File: src/rtl/ad80305_dc_cal_ctrl.sv
// DC-offset calibration FSM and correction stage for the AD80305 RX I/Q stream.
// Latency: 1 clock sample-in to sample-out. No backpressure; strobe gaps only stall counting.
// Optional AD80305_DC_CAL_IIR_EN: smooth successive estimates (corr += (est - corr) >>> 2).
module ad80305_dc_cal_ctrl #(
   parameter int DW         = 12,
   parameter int CORR_W     = 8,
   parameter int LOG2_N     = 10,
   parameter int SETTLE_CYC = 256,
   parameter int PERIOD_CYC = 125000
) (
   input  logic              i_fpga_clk_125p,
   input  logic              i_fpga_rst_125p,
   input  logic              i_cal_start,
   input  logic              i_auto_en,
   input  logic              i_dc_bypass,
   input  logic              i_dc_set_sw,
   input  logic [CORR_W-1:0] i_dc_corr_idata,
   input  logic [CORR_W-1:0] i_dc_corr_qdata,
   input  logic              i_iqdata_fp,
   input  logic [DW-1:0]     i_idata,
   input  logic [DW-1:0]     i_qdata,
   output logic              o_iqdata_fp,
   output logic [DW-1:0]     o_idata,
   output logic [DW-1:0]     o_qdata,
   output logic [DW-1:0]     o_aver_idata,
   output logic [DW-1:0]     o_aver_qdata,
   output logic [CORR_W-1:0] o_corr_idata,
   output logic [CORR_W-1:0] o_corr_qdata,
   output logic              o_cal_busy,
   output logic              o_cal_done,
   output logic              o_corr_sat
);

   localparam int AW      = DW + LOG2_N;
   localparam int NSMP    = 1 << LOG2_N;
   localparam int CNT_MAX = (SETTLE_CYC > NSMP) ? SETTLE_CYC : NSMP;
   localparam int CW      = $clog2(CNT_MAX + 1);
   localparam int PW      = $clog2(PERIOD_CYC + 1);

   typedef enum logic [2:0] {
      S_IDLE,
      S_SETTLE,
      S_ACCUM,
      S_UPDATE,
      S_WAIT
   } state_t;

   state_t                   state, state_nxt;
   logic [CW-1:0]            cnt;
   logic [PW-1:0]            per_cnt;
   logic signed [AW-1:0]     acc_i, acc_q;
   logic [CORR_W-1:0]        corr_i, corr_q;

   logic                     per_exp, settle_last, accum_last;
   logic [DW:0]              dif_i, dif_q;
   logic [DW-1:0]            cor_i, cor_q;
   logic signed [AW-1:0]     mean_i, mean_q;
   logic                     clip_i, clip_q;
   logic signed [CORR_W-1:0] est_i, est_q;
   logic [CORR_W-1:0]        new_i, new_q;

   assign per_exp     = (per_cnt == PW'(PERIOD_CYC - 1));
   assign settle_last = i_iqdata_fp && (cnt == CW'(SETTLE_CYC - 1));
   assign accum_last  = i_iqdata_fp && (cnt == CW'(NSMP - 1));

   // Correction path: one extra bit of headroom, then clip back to DW.
   assign dif_i = {i_idata[DW-1], i_idata} - {{(DW+1-CORR_W){corr_i[CORR_W-1]}}, corr_i};
   assign dif_q = {i_qdata[DW-1], i_qdata} - {{(DW+1-CORR_W){corr_q[CORR_W-1]}}, corr_q};
   assign cor_i = (dif_i[DW] != dif_i[DW-1]) ? {dif_i[DW], {(DW-1){~dif_i[DW]}}} : dif_i[DW-1:0];
   assign cor_q = (dif_q[DW] != dif_q[DW-1]) ? {dif_q[DW], {(DW-1){~dif_q[DW]}}} : dif_q[DW-1:0];

   // Mean fits CORR_W only if every bit above the CORR_W sign bit matches it.
   assign mean_i = acc_i >>> LOG2_N;
   assign mean_q = acc_q >>> LOG2_N;
   assign clip_i = !((&mean_i[AW-1:CORR_W-1]) || !(|mean_i[AW-1:CORR_W-1]));
   assign clip_q = !((&mean_q[AW-1:CORR_W-1]) || !(|mean_q[AW-1:CORR_W-1]));
   assign est_i  = clip_i ? {mean_i[AW-1], {(CORR_W-1){~mean_i[AW-1]}}} : mean_i[CORR_W-1:0];
   assign est_q  = clip_q ? {mean_q[AW-1], {(CORR_W-1){~mean_q[AW-1]}}} : mean_q[CORR_W-1:0];

`ifdef AD80305_DC_CAL_IIR_EN
   logic signed [CORR_W:0] step_i, step_q, sum_i, sum_q;

   assign step_i = ($signed({est_i[CORR_W-1], est_i}) - $signed({corr_i[CORR_W-1], corr_i})) >>> 2;
   assign step_q = ($signed({est_q[CORR_W-1], est_q}) - $signed({corr_q[CORR_W-1], corr_q})) >>> 2;
   assign sum_i  = $signed({corr_i[CORR_W-1], corr_i}) + step_i;
   assign sum_q  = $signed({corr_q[CORR_W-1], corr_q}) + step_q;
   assign new_i  = (sum_i[CORR_W] != sum_i[CORR_W-1]) ?
                   {sum_i[CORR_W], {(CORR_W-1){~sum_i[CORR_W]}}} : sum_i[CORR_W-1:0];
   assign new_q  = (sum_q[CORR_W] != sum_q[CORR_W-1]) ?
                   {sum_q[CORR_W], {(CORR_W-1){~sum_q[CORR_W]}}} : sum_q[CORR_W-1:0];
`else
   assign new_i = est_i;
   assign new_q = est_q;
`endif

   always_comb begin
      state_nxt = state;
      case (state)
         S_IDLE:
            if (!i_dc_set_sw && (i_cal_start || (i_auto_en && per_exp)))
               state_nxt = S_SETTLE;
         S_SETTLE:
            if (i_dc_set_sw)      state_nxt = S_IDLE;
            else if (settle_last) state_nxt = S_ACCUM;
         S_ACCUM:
            if (i_dc_set_sw)      state_nxt = S_IDLE;
            else if (accum_last)  state_nxt = S_UPDATE;
         S_UPDATE:
            if (!i_dc_set_sw && i_auto_en) state_nxt = S_WAIT;
            else                           state_nxt = S_IDLE;
         S_WAIT:
            if (!i_auto_en)
               state_nxt = S_IDLE;
            else if (!i_dc_set_sw && (i_cal_start || per_exp))
               state_nxt = S_SETTLE;
         default:
            state_nxt = S_IDLE;
      endcase
   end

   always_ff @(posedge i_fpga_clk_125p) begin
      if (!i_fpga_rst_125p) begin
         state        <= S_IDLE;
         cnt          <= '0;
         per_cnt      <= '0;
         acc_i        <= '0;
         acc_q        <= '0;
         corr_i       <= '0;
         corr_q       <= '0;
         o_iqdata_fp  <= 1'b0;
         o_idata      <= '0;
         o_qdata      <= '0;
         o_aver_idata <= '0;
         o_aver_qdata <= '0;
         o_cal_done   <= 1'b0;
         o_corr_sat   <= 1'b0;
      end else begin
         state      <= state_nxt;
         o_cal_done <= 1'b0;

         if ((state == S_IDLE || state == S_WAIT) && i_auto_en && !per_exp)
            per_cnt <= per_cnt + 1'b1;
         else
            per_cnt <= '0;

         if (state_nxt == S_SETTLE && state != S_SETTLE) begin
            cnt   <= '0;
            acc_i <= '0;
            acc_q <= '0;
         end else if (state == S_SETTLE && i_iqdata_fp) begin
            cnt <= settle_last ? '0 : cnt + 1'b1;
         end else if (state == S_ACCUM && i_iqdata_fp) begin
            cnt   <= cnt + 1'b1;
            acc_i <= acc_i + {{LOG2_N{i_idata[DW-1]}}, i_idata};
            acc_q <= acc_q + {{LOG2_N{i_qdata[DW-1]}}, i_qdata};
         end

         // Manual words win over any in-flight estimate.
         if (i_dc_set_sw) begin
            corr_i <= i_dc_corr_idata;
            corr_q <= i_dc_corr_qdata;
         end else if (state == S_UPDATE) begin
            corr_i       <= new_i;
            corr_q       <= new_q;
            o_aver_idata <= mean_i[DW-1:0];
            o_aver_qdata <= mean_q[DW-1:0];
            o_corr_sat   <= clip_i || clip_q;
            o_cal_done   <= 1'b1;
         end

         o_iqdata_fp <= i_iqdata_fp;
         if (i_iqdata_fp) begin
            o_idata <= i_dc_bypass ? i_idata : cor_i;
            o_qdata <= i_dc_bypass ? i_qdata : cor_q;
         end
      end
   end

   assign o_corr_idata = corr_i;
   assign o_corr_qdata = corr_q;
   assign o_cal_busy   = (state == S_SETTLE) || (state == S_ACCUM) || (state == S_UPDATE);

endmodule

File: config.mk
export PLATFORM = asap7
export DESIGN_NAME = ad80305_dc_cal_ctrl
export DESIGN_NICKNAME = d
export VERILOG_FILES = /design/src/rtl/ad80305_dc_cal_ctrl.sv
export SDC_FILE = /design/constraint.sdc
export NUM_CORES = 1
export LEC_CHECK = 0
export BUFFER_PORTS_ARGS = -buffer_cell BUFx2_ASAP7_75t_R
export CAP_MARGIN = 20
export CORE_MARGIN = 1
export CORE_UTILIZATION = 55
export CORNER = BC
export CTS_CLUSTER_DIAMETER = 8
export DETAILED_ROUTE_END_ITERATION = 12
export PLACE_DENSITY = 0.77
export SYNTH_ARGS = -nofsm -noshare
export SYNTH_HDL_FRONTEND = slang
export SYNTH_SLANG_ARGS = --single-unit
File: constraint.sdc
# times in ps, capacitances in fF
create_clock -name i_fpga_clk_125p -period 490 [get_ports i_fpga_clk_125p]
set_clock_uncertainty 20 [all_clocks]
set_input_delay 24.5 -clock i_fpga_clk_125p [delete_from_list [all_inputs] [get_ports i_fpga_clk_125p]]
set_output_delay 24.5 -clock i_fpga_clk_125p [all_outputs]
set_load 5 [all_outputs]
==> metrics.yaml, run 1 <==
core_um2: 249
pin_count: 115
min_period_ps: 415
cts_htree_levels: 4
overflow: 0
cts_setup_buffers: 0
cts_tree: "done"
avgSynthCellArea_um2: 0.120
async_flop_share: 0
clock_path_buffers: 2
synth-seq-cells: 142
tightest_slew_ps: 170
total_leakage_power_nw: 110
peakVddDrop_mv: 3.37
num_vias: 11000
synth_top_area_cell: "DFFHQNx1"
rsz0062_at_grt: "no"
status: "completed"
cts.clk_slew.worst_paths_ps: 15
ys_top_cells_by_area: "DFFHQNx1, XNOR2x2, OA211x2, INVx1, AND3x1"
std_cell_rows: 58
cts_resized: 0
syn-instance-count: 1163
drt-total-wl_um: 3080
syn-num-nets: 1219
antenna_cells: 0
gp_congestion: 0.587
die_area_um2: 322
syn_area_um2: 140
die_h_um: 17.9
drcViolationCount: 0
final-setup-viol-count: 0
cp_max_fo: 5
grt_first_pass_wirelength_um: 4900
viasPerCell: 7.64
wl_per_cell_um: 2.13
synth_top_area_share: 0.296
dpl.hpwl_um: 2140
max_clock_freq_mhz: 2410
io_buffers: 114
period_share: 0.847
utilization: 0.642
clk_latency_ps: 66
cts_num_sinks: 142
fin_nets: 1373
grt_max_degree: 73
end_kind: "register"
cap_violations: 0
final_layout_size_suffix_gt1_frac: 0.431
grt_pass1_vias: 10000
firstDrtPassIters: 4
finalSetupTns_ps: 0
maxSlewViolCount: 0
worstPathRequired_ps: 525
yosysSeqAreaShare: 0.296
grt_use_total: 0.116
fillers: 1289
powerDensity_nw_per_um2: 7470
hold_viol: 0
hp-class: "input port to register"
synth_most_common_cell: "INVx1"
crit_arrival_ps: 450
critical_path_class: "register to register"
clockRootBuffer: "BUFx4"
drt-initial-drc-count: 393
synth_flop_cell: "DFFHQNx1"
initial_core_util: 0.562
ys.warnings.count: 1
ys_types: 38
cts_buffers: 17
synth_common_cells: "INVx1, DFFHQNx1, BUFx2, AND3x1, OA211x2"
slew_headroom: 0.467
start_kind: "register"
area_growth_pct: 14.2
ant_nets: 0
die-width_um: 17.9
-- power by group --
part	switching, mW	leakage [nW]	internal, mW
Combinational	0.111	81.1	0.110
Sequential	0.00899	23.2	0.450
Clock	0.216	5.68	0.295
-- placed cells by master, fill, tap and decap left out, types with 5 or more instances in the layout --
master | netlist | routed
INVx6 | 0 | 5
OR2x2 | 21 | 21
XOR2x2 | 22 | 22
OR4x1 | 23 | 23
OA22x2 | 5 | 5
NAND2x1 | 68 | 68
OA21x2 | 46 | 46
AO221x1 | 15 | 15
BUFx2 | 81 | 211
BUFx10 | 0 | 16
NOR2x1 | 14 | 14
FAx1 | 9 | 9
AND3x1 | 80 | 80
AND4x1 | 16 | 16
DFFHQNx1 | 142 | 142
OA211x2 | 73 | 73
XNOR2x2 | 58 | 58
AO21x1 | 70 | 70
AO22x1 | 8 | 8
AOI21x1 | 11 | 11
MAJx2 | 25 | 25
AND5x1 | 13 | 13
OR3x1 | 58 | 58
AND2x2 | 63 | 63
INVx1 | 162 | 162
OAI21x1 | 47 | 47
-- stage by stage --
stage               hold slack (ps)  cells  total power, mW  setup slack, ps  instance area (um^2)
global route                  0.221   1446             1.22             65.2                   159
finish                        0.152   1446             1.19             74.9                   159
CTS                            1.17   1445             1.19             77.5                   159
detailed placement             24.1   1317            0.675             75.9                   146
floorplan                      15.2   1163            0.642             97.5                   140
global placement               23.7   1317            0.674             83.8                   146
-- worst max-delay path, stage by stage, from the launching register on --
cell	delay (ps)
DFFHQNx1	47
OA211x2	34
OA22x2	19
AO221x1	25
OA21x2	24
OR4x1	27
AO21x1	15
OA21x2	14
FAx1	60
NOR2x1	29
NOR2x1	20
AO21x1	20
OA211x2	25
INVx1	7
OA211x2	19
-- state kept, by name, summed over array words and instances, names as in the netlist --
register and count:
o_corr_idata 8, o_qdata 12, cnt 11, acc_q 22, acc_i 22, o_aver_qdata 12
o_aver_idata 12, o_corr_sat 1, o_idata 12, state 3, o_iqdata_fp 1, per_cnt 17
o_corr_qdata 8, o_cal_done 1
-- layout make-up --
class / count / area (um^2) / share of cell area
repair buffers: 216 / 15.9 / 0.0996
inverters: 162 / 7.09 / 0.0444
well taps: 116 / 3.38 / 0.0212
clock buffers: 20 / 4.68 / 0.0293
multi-input cells: 778 / 85.3 / 0.535
clock inverters: 12 / 1.75 / 0.0110
flip-flops and latches: 142 / 41.4 / 0.260
-- worst paths after layout --
kind              depth (start not counted)  slack, ps                from              end
setup / recovery                         14         75     o_corr_idata[2]       o_idata[0]
hold / removal                            6        0.2  i_dc_corr_qdata[3]  o_corr_qdata[3]
setup reg to reg                         14         75     o_corr_idata[2]       o_idata[0]
hold reg to reg                           2         24         o_idata[10]      o_idata[10]
-- per-layer routing --
metal | vias to the layer above | track usage | wire length (um)
M6 | 0 | 0 | 0
M7 | - | 0 | 0
M5 | 0 | 0.0244 | 81
M4 | 107 | 0.0244 | 313
M1 | 4286 | - | -
M3 | 686 | 0.244 | 1580
M2 | 5968 | 0.267 | 1110
-- repair_timing --
| item | in CTS | in global routing |
|---|---|---|
| hold buffers | 96 | 1 |
| hold endpoints to repair | 71 | 1 |
| setup endpoints to repair | 0 | 0 |
-- cells by family after synthesis --
family / after synthesis / synth area share
flip-flops: 142 / 0.296
buffers and inverters: 243 / 0.0930
XOR/XNOR: 80 / 0.0918
AO/OA/AOI/OAI: 298 / 0.243
adder cells (fa/ha/maj): 34 / 0.0366
AND/OR/NAND/NOR: 366 / 0.239
No activity file was read; power rests on OpenSTA's default activity.
==> inputs of run 2 (changes only) <==
- ABC_AREA: default -> 1
- clock period: 490 -> 420 ps (I/O delays scaled with it)
==> run 2 against run 1 <==
Sequential power grew 17%. Critical endpoint is now o_idata[3]. Worst setup slack worse by 57 ps. Highest routed layer is now M6. Clock power up 7.8%. Power rose by 18%. Die area rose by 9.1%. Largest cell class unchanged. Fmax is 3.3% higher. Clock-buffer cell count increased by 6.
==> metrics.yaml, run 2 <==
syn_area_um2: 154  # +10%
post-place-cells: 1526  # +16%
clk_latency_ps: 63  # -3 ps
clock_path_buffers: 2  # unchanged
total_leakage_power_nw: 118  # +7.4%
yosysSeqAreaShare: 0.269  # -0.0275
area_growth_pct: 15.2
p_seq_frac: 0.380  # -0.005
hold_viol: 0  # unchanged
antenna_cells: 0  # unchanged
cts_resized: 0  # unchanged
critical_path_class: "register to register"
wl_m2_um: 1260  # +14%
grt_max_degree: 55  # -25%
drt-initial-drc-count: 216  # -45%
final_cells: 1691  # +17%
synth-seq-cells: 142  # unchanged
max_clock_freq_mhz: 2490  # +3.3%
std_cell_rows: 61  # +5.2%
num_vias: 11900  # +7.5%
cts_htree_levels: 4  # unchanged
cap_violations: 0  # unchanged
final_cell_mix: "BUFx2, INVx1, DFFHQNx1"
final_common_cell: "BUFx2"
io_buffers: 114  # unchanged
ant_nets: 0  # unchanged
power_switching_mw: 0.399  # +19%
dpl.hpwl_um: 2470  # +15%
min_period_ps: 402  # -13.4 ps
start_kind: "register"
p_int_mw: 1.01  # +18%
path_delay_family: "simple AND/OR/NAND/NOR gates"
die-width_um: 18.7  # +4.4%
grt_first_pass_wirelength_um: 5290  # +7.9%
slew_headroom: 0.399  # -0.0680
cts.clk_slew.worst_paths_ps: 14  # about the same
async_flop_share: 0  # unchanged
crit_path_cell_trace: "NAND2x1, INVx1, NOR2x1, AND2x2, NAND2x1, OAI21x1, AOI21x1, NOR2x1, AO21x1, FAx1, NAND2x1, AND2x2, INVx1, AO21x1, AO21x1, BUFx2, AOI221x1, BUFx2"
switching_share: 0.284  # +0.00138
synth_top_area_cell: "DFFHQNx1"
drcViolationCount: 0  # unchanged
fillers: 1469  # +14%
grt_use_total: 0.116  # +0.000135
maxSlewViolCount: 0  # unchanged
cp_slowest_cell: "FAx1"
rsz0062_at_grt: "no"
gp_congestion: 0.605  # +3.1%
final_layout_size_suffix_gt1_frac: 0.391  # -0.0401
avgSynthCellArea_um2: 0.115  # -4.3%
peakVddDrop_mv: 3.54  # +5.3%
clkPwrFrac: 0.393  # -0.036
initial_core_util: 0.560  # -0.00153
core_um2: 275  # +11%
crit_buf_inv: 4  # +3
worstPathRequired_ps: 456  # -69 ps
viasPerCell: 7.02  # -8.1%
ys.warnings.count: 1  # unchanged
cts_setup_buffers: 0  # unchanged
pin_count: 115  # unchanged
status: "completed"
final-setup-viol-count: 0  # unchanged
end_kind: "register"
overflow: 0  # unchanged
drt-total-wl_um: 3290  # +6.8%
die_area_um2: 351  # +9.1%
die_h_um: 18.7  # +4.4%
slowest_delay_ps: 53  # -7 ps
whs_ps: 1.49  # +1.34 ps
ys_types: 36  # -5.3%
syn-num-nets: 1396  # +15%
hp-class: "input port to register"
synth_common_cells: "INVx1, DFFHQNx1, NAND2x1, OA21x2, NOR2x1"
cts_tree: "done"
synth_most_common_cell: "INVx1"
cp_max_fo: 7  # +2
cts_hold_buf: 133  # +39%
fin_nets: 1612  # +17%
syn-instance-count: 1340  # +15%
crit_arrival_ps: 437  # -13 ps
grt_pass1_vias: 11100  # +11%
period_share: 0.956  # +0.109
final_cell_area_um2: 177  # +11%
tightest_slew_ps: 192  # +21.8 ps
wl_per_cell_um: 1.95  # -8.7%
firstDrtPassIters: 4  # unchanged
clockRootBuffer: "BUFx4"
power.share.combinational: 0.227  # +0.041
powerDensity_nw_per_um2: 7930  # +6.1%
wl_m4_um: 365  # +17%
placed_area_um2: 162  # +11%
routed-wl-m3_um: 1590  # +0.57%
ys_top_cells_by_area: "DFFHQNx1, OA21x2, INVx1, AOI21x1, NAND2x1"
cts_buffers: 17  # unchanged
cts_num_sinks: 142  # unchanged
largestRegisters: "acc_i x22, acc_q x22, per_cnt x17"
synth_top_area_share: 0.269  # -0.0275
finalSetupTns_ps: 0  # unchanged
synth_flop_cell: "DFFHQNx1"
==> run 2: worst paths after layout <==
path                                      start          end  slack [ps]  cells past startpoint
worst max-delay path            o_corr_idata[4]   o_idata[3]          18                     18
worst min-delay path                 i_qdata[5]   o_qdata[5]           1                      5
worst max register to register  o_corr_idata[4]   o_idata[3]          18                     18
worst min register to register      per_cnt[15]  per_cnt[15]          17                      1
==> run 2: metal layers <==
metal / vias up / global-route usage / share of wire
M4: 84 / 0.0253 / 0.11
M6: 0 / 0 / 0.0012
M5: 2 / 0.0225 / 0.021
M3: 686 / 0.236 / 0.48
M7: - / 0 / 0
M1: 4709 / - / -
M2: 6397 / 0.279 / 0.38
==> run 2: area by class of cell <==
class                           instances  area (um^2)  area share
Inverter                              251         11.1      0.0625
Timing Repair Buffer                  255         18.8       0.106
Clock inverter                          6        0.510     0.00288
Tap cell                              122         3.56      0.0201
Clock buffer                           26         5.00      0.0282
Multi-Input combinational cell        889         97.0       0.547
Sequential cell                       142         41.4       0.233
==> run 2: power groups by stage <==
stage | sequential (mW) | combinational, mW | clock, mW
final | 0.535 | 0.319 | 0.552
after global routing | 0.535 | 0.331 | 0.571
after CTS | 0.535 | 0.318 | 0.556
after detailed placement | 0.550 | 0.286 | 0
after global placement | 0.550 | 0.285 | 0
after floorplan | 0.548 | 0.245 | 0
==> run 2: kinds of logic after synthesis <==
group                      count (synthesis)  synth area share
AOI/OAI and AO/OA                        415             0.295
and+or+nand+nor                          359             0.214
buffers and inverters                    309             0.101
DFF                                      142             0.269
xor gates and xnor gates                  98             0.102
adders and majority gates                 17            0.0187
==> run 2: per-stage QoR <==
step	power, mW	setup slack (ps)	utilization
3_5_place_dp	0.837	47.7	0.590
2_1_floorplan	0.793	58.9	-
4_1_cts	1.41	22.5	0.645
6_report	1.41	18.4	0.645
3_3_place_gp	0.835	57.0	0.590
5_1_grt	1.44	3.46	0.645
==> run 2: worst register-to-register path: cells and delay by family, from the launching register on <==
kind                     cells  stage delay, ps
flip-flops                   1              52
buffers and inverters        4              60
AO/OA/AOI/OAI                6              92
AND/OR/NAND/NOR              7             116
adder cells (fa/ha/maj)      1              53
==> inputs of run 3 (changes only) <==
- ABC_AREA: 1 -> default
==> run 3 against run 2 <==
Largest power group unchanged. Via count fell by 6.4%. Largest cell class unchanged. Final cell count shrank 13%. Worst setup slack better by 5.6 ps. Non-clock buffer count is 15 lower. Cell area is 9.3% lower. Sequential power about the same. Critical path type unchanged. Critical endpoint is now o_qdata[4]. Hold slack better by 0.16 ps. Global-route usage shrank 0.13 points. Register-to-register slack better by 6 ps. Fmax up 1.4%.
==> metrics.yaml, run 3 (same netlist as run 1, synthesis figures left out) <==
die_h_um: 17.9  # -4.2%
cts.clk_slew.worst_paths_ps: 12  # about the same
antenna_cells: 0  # unchanged
grt_pass1_vias: 10200  # -8.8%
fin_nets: 1397  # -13%
cts_tree: "done"
area_growth_pct: 15.1  # about the same
num_vias: 11100  # -6.4%
clock_path_buffers: 2  # unchanged
final_cell_mix: "BUFx2, INVx1, DFFHQNx1"
r2r_end: "o_qdata[4]"
rsz0062_at_grt: "no"
peakVddDrop_mv: 4.95  # +40%
dpl.hpwl_um: 2170  # -12%
largestRegisters: "acc_i x22, acc_q x22, per_cnt x17"
fillers: 1288  # -12%
wl_per_cell_um: 2.09  # +7.3%
cp_max_fo: 6  # -1
slew_headroom: 0.605  # +0.206
cts_htree_levels: 4  # unchanged
io_buffers: 114  # unchanged
cts_buffers: 17  # unchanged
start_kind: "register"
grt_use_total: 0.114  # -0.00126
die-width_um: 17.9  # -4.2%
drcViolationCount: 0  # unchanged
initial_core_util: 0.562  # +0.00153
overflow: 0  # unchanged
firstDrtPassIters: 5  # +1
die_area_um2: 322  # -8.3%
wl_m2_um: 1120  # -11%
rrSetupSlack_ps: 24  # +6 ps
grt_max_degree: 72  # +31%
max_clock_freq_mhz: 2520  # +1.4%
maxSlewViolCount: 0  # unchanged
finalSetupTns_ps: 0  # unchanged
reg2reg_depth: 13  # -5
hold_viol: 0  # unchanged
final-setup-viol-count: 0  # unchanged
cts_num_sinks: 142  # unchanged
viasPerCell: 7.57  # +7.8%
worstPathRequired_ps: 454  # -2 ps
cap_violations: 0  # unchanged
std_cell_rows: 58  # -4.9%
pin_count: 115  # unchanged
p_total_mw: 1.39  # -1.3%
powerDensity_nw_per_um2: 8630  # +8.9%
total_leakage_power_nw: 112  # -5.6%
final_common_cell: "BUFx2"
min_period_ps: 396  # -5.57 ps
grt_first_pass_wirelength_um: 4880  # -7.8%
core_um2: 249  # -9.5%
drt-initial-drc-count: 316  # +46%
critical_path_class: "register to register"
final_layout_size_suffix_gt1_frac: 0.440  # +0.0494
cp-startpoint: "o_corr_qdata[1]"
routed-wl-m3_um: 1570  # -1.3%
wl_m4_um: 310  # -15%
r2r_start: "o_corr_qdata[1]"
gp_congestion: 0.580  # -4.2%
hp-class: "input port to register"
cts_resized: 0  # unchanged
crit_arrival_ps: 430  # -7 ps
tightest_slew_ps: 126  # -66.0 ps
status: "completed"
end_kind: "register"
ant_nets: 0  # unchanged
clk_latency_ps: 63  # about the same
endpoint: "o_qdata[4]"
drt-total-wl_um: 3070  # -6.8%
clockRootBuffer: "BUFx4"
period_share: 0.943  # -0.0133
==> run 3: cell count changes in the layout (fill, tap and decap cells not counted), moves of 47 or more <==
cell / previous run / this run
INVx1: 246 / 162
NOR2x1: 103 / 14
OR3x1: 0 / 58
OA21x2: 108 / 46
NAND2x1: 115 / 68
AOI21x1: 89 / 11
==> run 3: area by class of cell <==
class	instances	area [um^2]	area share
clock buffers	25	5.41	0.0336
clock inverters	5	0.423	0.00263
inverters	162	7.09	0.0441
multi-input cells	778	85.3	0.531
flip-flops and latches	142	41.4	0.258
well taps	116	3.38	0.0210
repair buffers	240	17.8	0.111
==> run 3: how the worst min path moves through the flow <==
stage,startpoint,slack [ps],cells after the start,endpoint
floorplan,i_dc_corr_idata[1],12,1,o_corr_idata[1]
global placement,i_dc_corr_idata[4],23,2,o_corr_idata[4]
detailed placement,i_dc_corr_idata[4],23,2,o_corr_idata[4]
CTS,i_auto_en,0.4,5,state[2]
global route,i_dc_set_sw,0.9,5,o_corr_idata[7]
finish,i_dc_corr_qdata[3],2,6,o_corr_qdata[3]
==> run 3: per-layer routing <==
metal / up-vias / track usage / part of all wire
M7: - / 0 / 0
M2: 6031 / 0.261 / 0.36
M4: 93 / 0.0269 / 0.10
M3: 658 / 0.243 / 0.51
M6: 0 / 0 / 0
M5: 0 / 0.0222 / 0.023
M1: 4331 / - / -
==> run 3: worst max-delay path, cell delays in order (launching register included) <==
cell      delay (ps)
DFFHQNx1          52
OAI22x1           21
AO222x2           25
AOI22x1           10
AO21x1            23
OR4x1             27
AO21x1            15
OA21x2            14
FAx1              74
BUFx3             27
NAND2x1           11
AND2x2            25
AO221x1           23
OA211x2           19
==> run 3: stage by stage <==
stage	instance area [um^2]	hold slack, ps	utilization	instances	worst slack, ps
finish	161	1.65	0.647	1468	24.0
global route	161	0.870	0.647	1468	13.8
CTS	161	0.446	0.646	1467	27.5
detailed placement	147	23.3	0.592	1332	23.2
global placement	147	23.2	0.592	1332	28.5
floorplan	140	11.7	-	1163	27.5
==> run 3: what timing repair did <==
item | CTS | global route
hold buffers | 105 | 1
hold endpoints to repair | 81 | 1
setup buffers | 0 | 0
setup endpoints to repair | 0 | 0
==> run 3: power by group <==
group | internal [mW] | total, mW | switching [mW]
Combinational | 0.133 | 0.265 | 0.132
Clock | 0.370 | 0.588 | 0.219
Sequential | 0.525 | 0.535 | 0.00945
Total | 1.03 | 1.39 | 0.360
